File: src/rtl/aclk_pkg.sv
// aclk_pkg: digit type, digit limits and reset time shared by the alarm-clock time keeper
package aclk_pkg;
    typedef logic [3:0] digit_t;
    typedef struct packed {
        digit_t ms_hr;
        digit_t ls_hr;
        digit_t ms_min;
        digit_t ls_min;
    } time_t;
    localparam digit_t MAX_LS_MIN = 4'd9;
    localparam digit_t MAX_MS_MIN = 4'd5;
    localparam digit_t MAX_LS_HR = 4'd9;
    localparam digit_t MAX_MS_HR = 4'd2;
    localparam digit_t MAX_LS_HR_AT_20 = 4'd3;
    localparam time_t RESET_TIME = '0;
endpackage

File: src/rtl/aclk_bcd_digit.sv
// aclk_bcd_digit: loadable BCD digit that wraps to 0 and carries once it reaches or exceeds its limit
module aclk_bcd_digit
    import aclk_pkg::*;
(
    input  logic   clk,
    input  logic   reset,
    input  logic   en,
    input  logic   load,
    input  digit_t load_val,
    input  digit_t limit,
    output digit_t q,
    output logic   carry
);
    assign carry = en && q >= limit;
    always_ff @(posedge clk or posedge reset)
        if (reset) q <= '0;
        else if (load) q <= load_val;
        else if (en) q <= carry ? '0 : q + 4'd1;
endmodule

File: src/rtl/aclk_counter.sv
// aclk_counter: 24-hour BCD HH:MM keeper; ACLK_COUNTER_LOAD_CHECK_EN rejects loads of invalid times
module aclk_counter
    import aclk_pkg::*;
(
    input  logic       clk,
    input  logic       reset,
    input  logic       one_minute,
    input  logic       load_new_c,
    input  logic [3:0] new_current_time_ms_hr,
    input  logic [3:0] new_current_time_ls_hr,
    input  logic [3:0] new_current_time_ms_min,
    input  logic [3:0] new_current_time_ls_min,
    output logic [3:0] current_time_ms_hr,
    output logic [3:0] current_time_ls_hr,
    output logic [3:0] current_time_ms_min,
    output logic [3:0] current_time_ls_min
);
    logic   load_ok, inc, ls_carry, hr_tick, hr_bad, hr_wrap;
    digit_t ms_hr, ls_hr;
`ifdef ACLK_COUNTER_LOAD_CHECK_EN
    logic load_valid;
    assign load_valid = new_current_time_ms_hr <= MAX_MS_HR && new_current_time_ls_hr <= MAX_LS_HR &&
                        !(new_current_time_ms_hr == MAX_MS_HR && new_current_time_ls_hr > MAX_LS_HR_AT_20) &&
                        new_current_time_ms_min <= MAX_MS_MIN && new_current_time_ls_min <= MAX_LS_MIN;
    assign load_ok = load_new_c && load_valid;
`else
    assign load_ok = load_new_c;
`endif
    assign inc = one_minute && !load_ok;
    aclk_bcd_digit u_ls_min (
        .clk(clk), .reset(reset), .en(inc), .load(load_ok), .load_val(new_current_time_ls_min),
        .limit(MAX_LS_MIN), .q(current_time_ls_min), .carry(ls_carry)
    );
    aclk_bcd_digit u_ms_min (
        .clk(clk), .reset(reset), .en(ls_carry), .load(load_ok), .load_val(new_current_time_ms_min),
        .limit(MAX_MS_MIN), .q(current_time_ms_min), .carry(hr_tick)
    );
    // an hour value above 23 can only come from an unchecked load; any tick normalises it to 00
    assign hr_bad = ms_hr > MAX_MS_HR || ls_hr > MAX_LS_HR || (ms_hr == MAX_MS_HR && ls_hr > MAX_LS_HR_AT_20);
    assign hr_wrap = hr_bad || (hr_tick && ms_hr >= MAX_MS_HR && ls_hr >= MAX_LS_HR_AT_20);
    always_ff @(posedge clk or posedge reset)
        if (reset) {ms_hr, ls_hr} <= {RESET_TIME.ms_hr, RESET_TIME.ls_hr};
        else if (load_ok) {ms_hr, ls_hr} <= {new_current_time_ms_hr, new_current_time_ls_hr};
        else if (inc && hr_wrap) {ms_hr, ls_hr} <= '0;
        else if (hr_tick) {ms_hr, ls_hr} <= ls_hr >= MAX_LS_HR ? {ms_hr + 4'd1, 4'd0} : {ms_hr, ls_hr + 4'd1};
    assign current_time_ms_hr = ms_hr;
    assign current_time_ls_hr = ls_hr;
endmodule

File: config.mk
export PLATFORM = ihp-sg13g2
export DESIGN_NAME = aclk_counter
export DESIGN_NICKNAME = d
export VERILOG_FILES = /design/src/rtl/aclk_pkg.sv /design/src/rtl/aclk_bcd_digit.sv /design/src/rtl/aclk_counter.sv
export SDC_FILE = /design/constraint.sdc
export NUM_CORES = 1
export LEC_CHECK = 0
export BUFFER_PORTS_ARGS = -buffer_cell sg13g2_buf_4
export CORE_MARGIN = 20
export CORE_UTILIZATION = 40
export CTS_CLUSTER_DIAMETER = 30
export DETAILED_ROUTE_END_ITERATION = 12
export PLACE_DENSITY_LB_ADDON = 0.3
export SYNTH_ARGS = -nofsm -noshare
export SYNTH_HDL_FRONTEND = slang
export SYNTH_SLANG_ARGS = --single-unit
File: constraint.sdc
create_clock -name clk -period 1.35 [get_ports clk]
set_input_delay 0.135 -clock clk [delete_from_list [all_inputs] [get_ports clk]]
set_output_delay 0.135 -clock clk [all_outputs]
set_load 0.1 [all_outputs]
==> results.py, run 1 <==
metrics = {
    "run_status": {
        "status": "finished, final reports clean",
    },
    "timing": {
        "grt_setup_unrepaired": "false",
        "setup_viol": 0,
        "drv_fanout": 0,
        "worstMarginPinSlew_ns": 0.3045,
        "finalHoldViolCount": 0,
        "fin_crit_ns": 1.269,
        "slew_violations": 0,
        "post-route-period-util": 0.9403,
        "fin_setup_tns_ns": 0,
        "maxSlewHeadroom": 0.8785,
        "max_freq_ghz": 0.7877,
        "skew_ns": 0.01115,
    },
    "critical_path": {
        "worst_setup_path_start_kind": "register",
        "endpoint_kind": "register",
        "worstPathArrival_ns": 1.33,
        "worstSetupPathType": "register to register",
        "worstPathCellList": "or3_1 -> a221oi_1 -> or2_1 -> nand3_1 -> a22oi_1",
        "cpMaxStageDelayCell": "a221oi_1",
        "critPathMaxStageDelay_ns": 0.27,
        "cp_max_fo": 8,
        "worstPathRequired_ns": 1.41,
        "crit_family": "simple AND/OR/NAND/NOR gates",
        "crit_buf_inv": 0,
    },
    "global_route": {
        "grtUsageTotal": 0.05027,
        "grt.metal2_usage": 0.1367,
        "overflow": 0,
        "grt_busiest_layer": "Metal2",
        "antenna_found_initial": 0,
        "metal3_usage": 0.07289,
        "grt_max_degree": 9,
        "grt_pass1_vias": 1050,
        "use_metal4": 0,
        "grt_pass1_wl_mm": 6.602,
    },
    "routing": {
        "vias": 1001,
        "drc": 0,
        "drt_first_iter_violations": 67,
        "wirelength_metal2_mm": 2.264,
        "dr_wl_metal3_mm": 1.721,
        "drt_pre_antenna_iters": 4,
        "wl_per_cell_um": 23.36,
        "drtAntennaViolNets": 0,
        "vias_per_cell": 5.753,
        "wirelength_mm": 4.065,
        "metal4_length_um": 78,
    },
    "power_and_ir_drop": {
        "leakage_nw": 133.4,
        "p_per_area_nw_per_um2": 589.3,
        "p_total_mw": 1.416,
        "ir_drop_mv": 8.365,
    },
    "yosys": {
        "synth_xor_area_frac": 0,
        "synth_comb_area_leader": "simple AND/OR/NAND/NOR gates",
        "synth-compound-area-share": 0.1872,
        "synth_area_leader_cell": "dfrbpq_1",
        "ys_types": 27,
        "synth_simple_gate_area_share": 0.3118,
        "synth-seq-cells": 16,
        "yosysWarnings": 1,
        "ys_top_cells_by_area": "dfrbpq_1 (42%), o21ai_1 (7.4%), nand2_1 (6.7%)",
        "synthMuxAreaShare": 0.009805,
        "synth_fp_nets": 150,
        "syn_avg_cell_area_um2": 14.24,
        "ys_seq_area_frac": 0.4236,
        "netlist.area_leader.share": 0.4236,
        "synth_area_um2": 1851,
        "synth_cells": 130,
    },
    "floorplanning": {
        "core_um2": 4349,
        "std_cell_rows": 17,
        "chipHeight_um": 108.0,
        "die_area_um2": 11670,
        "die_x_um": 108.0,
        "start_util": 0.4255,
        "tap_cells": 0,
        "num_io_pins": 36,
    },
    "final_layout": {
        "final_net_count": 194,
        "multi_input_area_um2": 941.7,
        "seqCellArea_um2": 787.5,
        "n_fill_cell": 264,
        "syn_to_final_growth_pct": 29.80,
        "drive_gt1_frac": 0.2701,
        "diodes": 0,
    },
    "place": {
        "numPortBuffers": 35,
        "gp_congestion": 0.5132,
        "place_hpwl_mm": 3.229,
    },
    "cts": {
        "clock_latency_ns": 0.20,
        "post_cts_resized": 0,
        "clk_pin_slew_ns": 0.06,
        "cts_buffers": 5,
        "clock-sinks": 16,
        "clock-root-buffer": "buf_2",
        "cts_tree": "built",
        "htreeDepth": 2,
        "ctsHoldBuffers": 0,
        "cts.path.max_buffers": 2,
        "cts_setup_buffers": 0,
    },
    "hold_path": {
        "hold_class": "input port to register",
    },
    "flow_run": {
        "maxCapViolCount": 0,
    },
}
-- synth_stat cells --
cell,n
nand2_1,17
dfrbpq_1,16
o21ai_1,15
inv_1,10
nand3_1,9
a21oi_1,8
nor2_1,8
nor3_1,7
nand4_1,5
a21o_1,4
a22oi_1,4
a221oi_1,3
nand2_2,3
or2_1,3
and2_1,2
buf_1,2
buf_8,2
nor2b_1,2
or3_1,2
and4_1,1
buf_2,1
mux2_1,1
nand2b_1,1
nand3b_1,1
nor2_2,1
nor3_2,1
nor4_1,1
-- area by class of cell --
type,instances,area share
timing repair buffer,42,0.2326
sequential,16,0.3278
inverter,10,0.02266
clock buffer,7,0.02492
multi-input combinational,99,0.3920
-- worst paths after layout --
check                           slack, ns                     to                  startpoint  cells after the start
worst max register to register       0.08  current_time_ls_hr[0]       current_time_ls_hr[3]                      5
worst max-delay path                 0.08  current_time_ls_hr[0]       current_time_ls_hr[3]                      5
max in group asynchronous            0.90  current_time_ls_hr[0]                       reset                      3
worst min-delay path                 0.10          u_ls_min.q[1]  new_current_time_ls_min[1]                      3
worst min register to register       0.32  current_time_ms_hr[3]       current_time_ms_hr[3]                      2
min in group asynchronous            0.40          u_ms_min.q[0]                       reset                      3
-- flip-flops by register name, summed over array words and instances, names as in the netlist --
name	cells
current_time_ms_hr	4
u_ls_min.q	4
u_ms_min.q	4
current_time_ls_hr	4
-- cells by family (layout without fill, tap and decap cells) --
group | Yosys count | count (layout)
AND/OR/NAND/NOR | 64 | 64
AO/OA/AOI/OAI | 34 | 34
multiplexers | 1 | 1
buffers and inverters | 15 | 59
flip-flops | 16 | 16
-- per-stage QoR --
| stage | hold WS, ns | setup WS (ns) | instance area [um^2] | util | cells |
|---|---|---|---|---|---|
| 5_1_grt | 0.08253 | 0.01171 | 2402 | 0.5524 | 174 |
| 2_1_floorplan | 0.2344 | 0.003323 | 1854 | - | 130 |
| 3_3_place_gp | 0.2997 | 0.2218 | 2342 | 0.5386 | 167 |
| 6_report | 0.1005 | 0.08053 | 2402 | 0.5524 | 174 |
| 4_1_cts | 0.09465 | 0.09496 | 2402 | 0.5524 | 174 |
| 3_5_place_dp | 0.3031 | 0.1198 | 2342 | 0.5386 | 167 |
-- layout by cell type (no fill, tap or decap), drive strengths merged, types with 2 or more instances in the layout --
master,netlist,final
dfrbpq,16,16
nor2b,2,2
a21o,4,4
or3,2,2
nor2,9,9
nor3,8,8
and2,2,2
a21oi,8,8
a221oi,3,3
nand4,5,5
nand3,9,9
inv,10,10
nand2,20,20
o21ai,15,15
or2,3,3
buf,5,49
a22oi,4,4
-- worst register-to-register path, stage by stage (launching register included) --
cell and delay, ns:
dfrbpq_1 0.24, or3_1 0.15, a221oi_1 0.27, or2_1 0.26
nand3_1 0.12, a22oi_1 0.10
-- routing by layer --
metal   up-vias  part of all wire
Metal5        -                 0
Metal4        0             0.019
Metal3       16              0.42
Metal2      426              0.56
Metal1      559                 -
-- power by group --
part / internal [mW] / switching [mW]
logic: 0.142 / 0.308
registers: 0.705 / 0.0528
clock network: 0.0900 / 0.117
(Power assumes the default switching activity.)
==> run 2: changes to the inputs <==
--- a/config.mk
+++ b/config.mk
@@ -5,6 +5,7 @@
 export SDC_FILE = /design/constraint.sdc
 export NUM_CORES = 1
 export LEC_CHECK = 0
+export ABC_AREA = 1
 export BUFFER_PORTS_ARGS = -buffer_cell sg13g2_buf_4
 export CORE_MARGIN = 20
 export CORE_UTILIZATION = 40
==> results.py, run 2 <==
metrics = {
    "yosys": {
        "synth_cells": 132,
        "synth-seq-cells": 16,
        "yosysMostFrequentCell": "nand2_1",
        "synth_area_um2": 1789,
        "synth_area_leader_cell": "dfrbpq_1",
        "yosysWarnings": 1,
        "synth_fp_nets": 152,
        "netlist.area_leader.share": 0.4382,
        "ys_top_cells_by_area": "dfrbpq_1 (44%), nand2_1 (9.3%), o21ai_1 (7.1%)",
        "synthFlopType": "dfrbpq_1",
        "synthTopCellsByCount": "nand2_1 (23), inv_1 (18), dfrbpq_1 (16)",
        "ys_types": 21,
        "syn_avg_cell_area_um2": 13.55,
        "ys_seq_area_frac": 0.4382,
    },
    "cts": {
        "clk_pin_slew_ns": 0.06,
        "cts_setup_buffers": 0,
        "cts_tree": "built",
        "cts.path.max_buffers": 2,
        "ctsHoldBuffers": 0,
        "clock_latency_ns": 0.19,
        "clock-root-buffer": "buf_2",
        "cts_buffers": 5,
        "post_cts_resized": 0,
        "htreeDepth": 2,
        "clock-sinks": 16,
    },
    "power_and_ir_drop": {
        "p_int_mw": 1.098,
        "leakage_nw": 114.9,
        "ir_drop_mv": 8.151,
        "swShare": 0.3921,
        "p_sw_mw": 0.7085,
        "combPwrFrac": 0.419,
        "seq_power_share": 0.467,
        "p_per_area_nw_per_um2": 760.2,
        "pwr-share-clk": 0.114,
    },
    "floorplanning": {
        "chipHeight_um": 106.9,
        "start_util": 0.4466,
        "tap_cells": 0,
        "num_io_pins": 36,
        "die_area_um2": 11420,
        "die_x_um": 106.9,
        "std_cell_rows": 16,
        "core_um2": 4006,
    },
    "place": {
        "place_hpwl_mm": 3.292,
        "numPortBuffers": 35,
        "place_area_um2": 2310,
        "gp_congestion": 0.5262,
        "post-place-ws_ns": 0.1674,
    },
    "final_layout": {
        "multi_input_area_um2": 843.7,
        "n_fill_cell": 238,
        "diodes": 0,
        "final_cell_mix": "buf_4 (35), nand2_1 (23), inv_1 (18)",
        "layout_commonest_cell": "buf_4",
        "syn_to_final_growth_pct": 32.86,
        "final_net_count": 198,
        "final_area_um2": 2377,
        "seqCellArea_um2": 791.1,
        "drive_gt1_frac": 0.2682,
        "fin_util": 0.5933,
    },
    "critical_path": {
        "crit_buf_inv": 1,
        "worstPathArrival_ns": 1.24,
        "critPathMaxStageDelay_ns": 0.24,
        "worstPathRequired_ns": 1.41,
        "cp_max_fo": 7,
        "worstSetupPathType": "register to register",
        "cpMaxStageDelayCell": "dfrbpq_1",
        "worstPathCellList": "nor2_1 -> o21ai_1 -> nand3_1 -> nand2_1 -> nand2_1 -> nand2_2 -> nand2_2 -> buf_1 -> a21oi_1 -> a21oi_1",
        "worst_setup_path_start_kind": "register",
        "endpoint_kind": "register",
        "crit_family": "simple AND/OR/NAND/NOR gates",
    },
    "routing": {
        "drc": 0,
        "drt_pre_antenna_iters": 4,
        "dr_wl_metal3_mm": 1.598,
        "wirelength_metal2_mm": 2.234,
        "vias": 962,
        "vias_per_cell": 5.374,
        "metal4_length_um": 64,
        "drt_first_iter_violations": 49,
        "wl_per_cell_um": 21.77,
        "wirelength_mm": 3.897,
        "drtAntennaViolNets": 0,
        "top_layer": "Metal4",
    },
    "timing": {
        "worst_hold_slack_ns": 0.1191,
        "max_freq_ghz": 0.8497,
        "finalWorstSetupSlack_ns": 0.1731,
        "post-route-period-util": 0.8718,
        "maxSlewHeadroom": 0.9021,
        "slew_violations": 0,
        "grt_setup_unrepaired": "false",
        "drv_fanout": 0,
        "finalHoldViolCount": 0,
        "fin_crit_ns": 1.177,
        "worstMarginPinSlew_ns": 0.2455,
        "skew_ns": 0.01018,
        "fin_setup_tns_ns": 0,
        "setup_viol": 0,
    },
    "global_route": {
        "grt_pass1_wl_mm": 6.307,
        "antenna_found_initial": 0,
        "grt_pass1_vias": 986,
        "overflow": 0,
        "grtUsageTotal": 0.05179,
        "grt_max_degree": 9,
    },
    "hold_path": {
        "hold_class": "input port to register",
    },
    "flow_run": {
        "maxCapViolCount": 0,
    },
    "run_status": {
        "status": "finished, final reports clean",
    },
}
-- run 2: layout make-up --
type                    instances  area share
clock buffers                   8     0.02824
inverters                      19     0.04886
multi-input cells              94      0.3550
flip-flops and latches         16      0.3328
repair buffers                 42      0.2351
-- run 2: worst register-to-register path: stages, from the launching register on --
cell and delay, ns:
dfrbpq_1 0.24, nor2_1 0.06, o21ai_1 0.13, nand3_1 0.09
nand2_1 0.05, nand2_1 0.06, nand2_2 0.05, nand2_2 0.09
buf_1 0.14, a21oi_1 0.09, a21oi_1 0.07
-- run 2: cell families after synthesis --
logic type,Yosys count,synth area share
AO/OA/AOI/OAI,32,0.1703
XOR/XNOR,5,0.04057
buffers and inverters,22,0.09028
flip-flops,16,0.4382
AND/OR/NAND/NOR,57,0.2607
-- run 2: worst paths after layout --
check	startpoint	to	slack, ns	depth (start not counted)
worst min-delay path	new_current_time_ms_hr[2]	current_time_ms_hr[2]	0.12	3
max in group asynchronous	reset	current_time_ms_hr[2]	0.91	3
worst min register to register	current_time_ms_hr[2]	current_time_ms_hr[2]	0.30	2
worst max-delay path	u_ms_min.q[0]	current_time_ls_hr[3]	0.17	10
worst max register to register	u_ms_min.q[0]	current_time_ls_hr[3]	0.17	10
min in group asynchronous	reset	u_ms_min.q[1]	0.38	3
-- run 2: metal layers --
| layer | up-vias | track usage |
|---|---|---|
| Metal1 | 535 | - |
| Metal2 | 414 | 0.1445 |
| Metal3 | 13 | 0.07213 |
| Metal4 | 0 | 0 |
| Metal5 | - | 0 |
-- run 2: power groups by stage --
stage / clock (mW) / combinational (mW) / sequential, mW
after floorplan: 0 / 0.233 / 1.17
after global placement: 0 / 0.754 / 0.853
after detailed placement: 0 / 0.759 / 0.855
after CTS: 0.211 / 0.763 / 0.846
after global routing: 0.236 / 0.812 / 0.854
final: 0.206 / 0.757 / 0.844
-- run 2: metrics by stage --
step,cells,power [mW]
floorplan,132,1.403
detailed placement,171,1.614
finish,179,1.807
global placement,171,1.606
CTS,179,1.820
global route,179,1.901
==> run 3: changes to the inputs <==
==> constraint.sdc (replaced) <==
create_clock -name clk -period 1.35 [get_ports clk]
set_input_delay 0.27 -clock clk [delete_from_list [all_inputs] [get_ports clk]]
set_output_delay 0.27 -clock clk [all_outputs]
set_load 0.1 [all_outputs]
==> results.py, run 3 (synthesis gave the netlist of run 2 again) <==
metrics = {
    "run_status": {
        "status": "finished, final reports clean",
    },
    "final_layout": {
        "diodes": 0,
        "syn_to_final_growth_pct": 33.37,
        "layout_commonest_cell": "buf_4",
        "drive_gt1_frac": 0.2722,
        "seqCellArea_um2": 791.1,
        "n_fill_cell": 222,
        "fin_util": 0.5956,
        "final_cell_mix": "buf_4 (35), nand2_1 (23), inv_1 (18)",
        "multi_input_area_um2": 843.7,
        "final_net_count": 199,
    },
    "routing": {
        "vias_per_cell": 5.461,
        "wirelength_mm": 3.934,
        "vias": 983,
        "drc": 0,
        "drt_pre_antenna_iters": 4,
        "drt_first_iter_violations": 44,
        "drtAntennaViolNets": 0,
        "wl_per_cell_um": 21.86,
    },
    "critical_path": {
        "worstSetupPathType": "register to register",
        "worstPathRequired_ns": 1.40,
        "worst_setup_path_start_kind": "register",
        "endpoint_kind": "register",
        "timing.rr.end": "u_ls_min.q[1]",
        "cp_max_fo": 7,
        "r2r-start": "u_ls_min.q[0]",
        "worstPathArrival_ns": 1.18,
        "r2r_cells": 6,
        "r2r_slack_ns": 0.22,
    },
    "floorplanning": {
        "chipHeight_um": 106.9,
        "core_um2": 4006,
        "tap_cells": 0,
        "num_io_pins": 36,
        "start_util": 0.4466,
        "std_cell_rows": 16,
        "die_x_um": 106.9,
        "die_area_um2": 11420,
    },
    "cts": {
        "cts_setup_buffers": 0,
        "cts.path.max_buffers": 2,
        "ctsHoldBuffers": 0,
        "post_cts_resized": 0,
        "clock_latency_ns": 0.19,
        "clk_pin_slew_ns": 0.06,
        "clock-root-buffer": "buf_2",
        "cts_tree": "built",
        "clock-sinks": 16,
        "cts_buffers": 5,
        "htreeDepth": 2,
    },
    "timing": {
        "worstMarginPinSlew_ns": 0.2413,
        "finalHoldViolCount": 0,
        "drv_fanout": 0,
        "fin_crit_ns": 1.135,
        "post-route-period-util": 0.8407,
        "setup_viol": 0,
        "fin_setup_tns_ns": 0,
        "skew_ns": 0.008445,
        "grt_setup_unrepaired": "false",
        "slew_violations": 0,
        "maxSlewHeadroom": 0.9038,
        "max_freq_ghz": 0.8811,
    },
    "hold_path": {
        "min_delay_path_depth": 3,
        "hold_path_end": "u_ms_min.q[3]",
        "hold_class": "input port to register",
        "hp-start": "new_current_time_ms_min[3]",
    },
    "flow_run": {
        "maxCapViolCount": 0,
    },
    "power_and_ir_drop": {
        "combPwrFrac": 0.418,
        "p_total_mw": 1.815,
        "p_per_area_nw_per_um2": 760.7,
        "p_sw_mw": 0.7155,
        "seq_power_share": 0.467,
        "ir_drop_mv": 5.703,
        "pwr-share-clk": 0.115,
        "leakage_nw": 117.0,
        "swShare": 0.3942,
        "p_int_mw": 1.100,
    },
    "place": {
        "place_hpwl_mm": 3.266,
        "gp_congestion": 0.5329,
        "numPortBuffers": 35,
    },
    "global_route": {
        "grtUsageTotal": 0.05151,
        "antenna_found_initial": 0,
        "grt_pass1_vias": 1045,
        "grt_max_degree": 9,
        "grt_pass1_wl_mm": 6.256,
        "overflow": 0,
    },
}
[run 3: critical path, stage by stage, from the launching register on]
cell and delay, ns:
dfrbpq_2 0.22, nor3_1 0.16, nor2_2 0.06, buf_1 0.09, nor2_1 0.21, nand2_1 0.14
o21ai_1 0.12
[run 3: cell type report]
class                           instances  area share
Timing Repair Buffer                   43      0.2380
Sequential cell                        16      0.3316
Clock buffer                            8     0.02814
Inverter                               19     0.04867
Multi-Input combinational cell         94      0.3536
[run 3: power groups by stage]
| stage | logic (mW) | clock network [mW] | registers (mW) |
|---|---|---|---|
| 6_report | 0.759 | 0.209 | 0.847 |
| 5_1_grt | 0.808 | 0.234 | 0.857 |
| 4_1_cts | 0.764 | 0.218 | 0.848 |
| 3_5_place_dp | 0.762 | 0 | 0.856 |
| 3_3_place_gp | 0.757 | 0 | 0.854 |
| 2_1_floorplan | 0.233 | 0 | 1.17 |
[run 3: worst max-delay path by stage]
stage,start,endpoint,slack [ns],depth (start not counted)
CTS,u_ls_min.q[0],u_ls_min.q[1],0.21,6
floorplan,current_time_ls_hr[1],current_time_ms_hr[1],0.00006,11
finish,u_ls_min.q[0],u_ls_min.q[1],0.22,6
detailed placement,load_new_c,current_time_ls_hr[2],0.08,12
global route,current_time_ls_hr[1],current_time_ls_hr[3],0.07,10
global placement,load_new_c,current_time_ls_hr[1],0.12,12
[run 3: layer usage]
| layer | global-route usage | vias to the layer above | routed length, um |
|---|---|---|---|
| Metal1 | - | 538 | - |
| Metal2 | 0.1297 | 429 | 2131 |
| Metal3 | 0.08225 | 16 | 1717 |
| Metal4 | 0 | 0 | 85 |
| Metal5 | 0 | - | 0 |
[run 3: stage by stage]
stage | instance area (um^2) | hold slack, ns | setup slack, ns | cells
after detailed placement | 2319 | 0.3033 | 0.08288 | 172
after global placement | 2319 | 0.3042 | 0.1181 | 172
after floorplan | 1796 | 0.3694 | 0.00005507 | 132
final | 2386 | 0.2423 | 0.2150 | 180
after global routing | 2386 | 0.2303 | 0.07124 | 180
after CTS | 2386 | 0.2354 | 0.2078 | 180
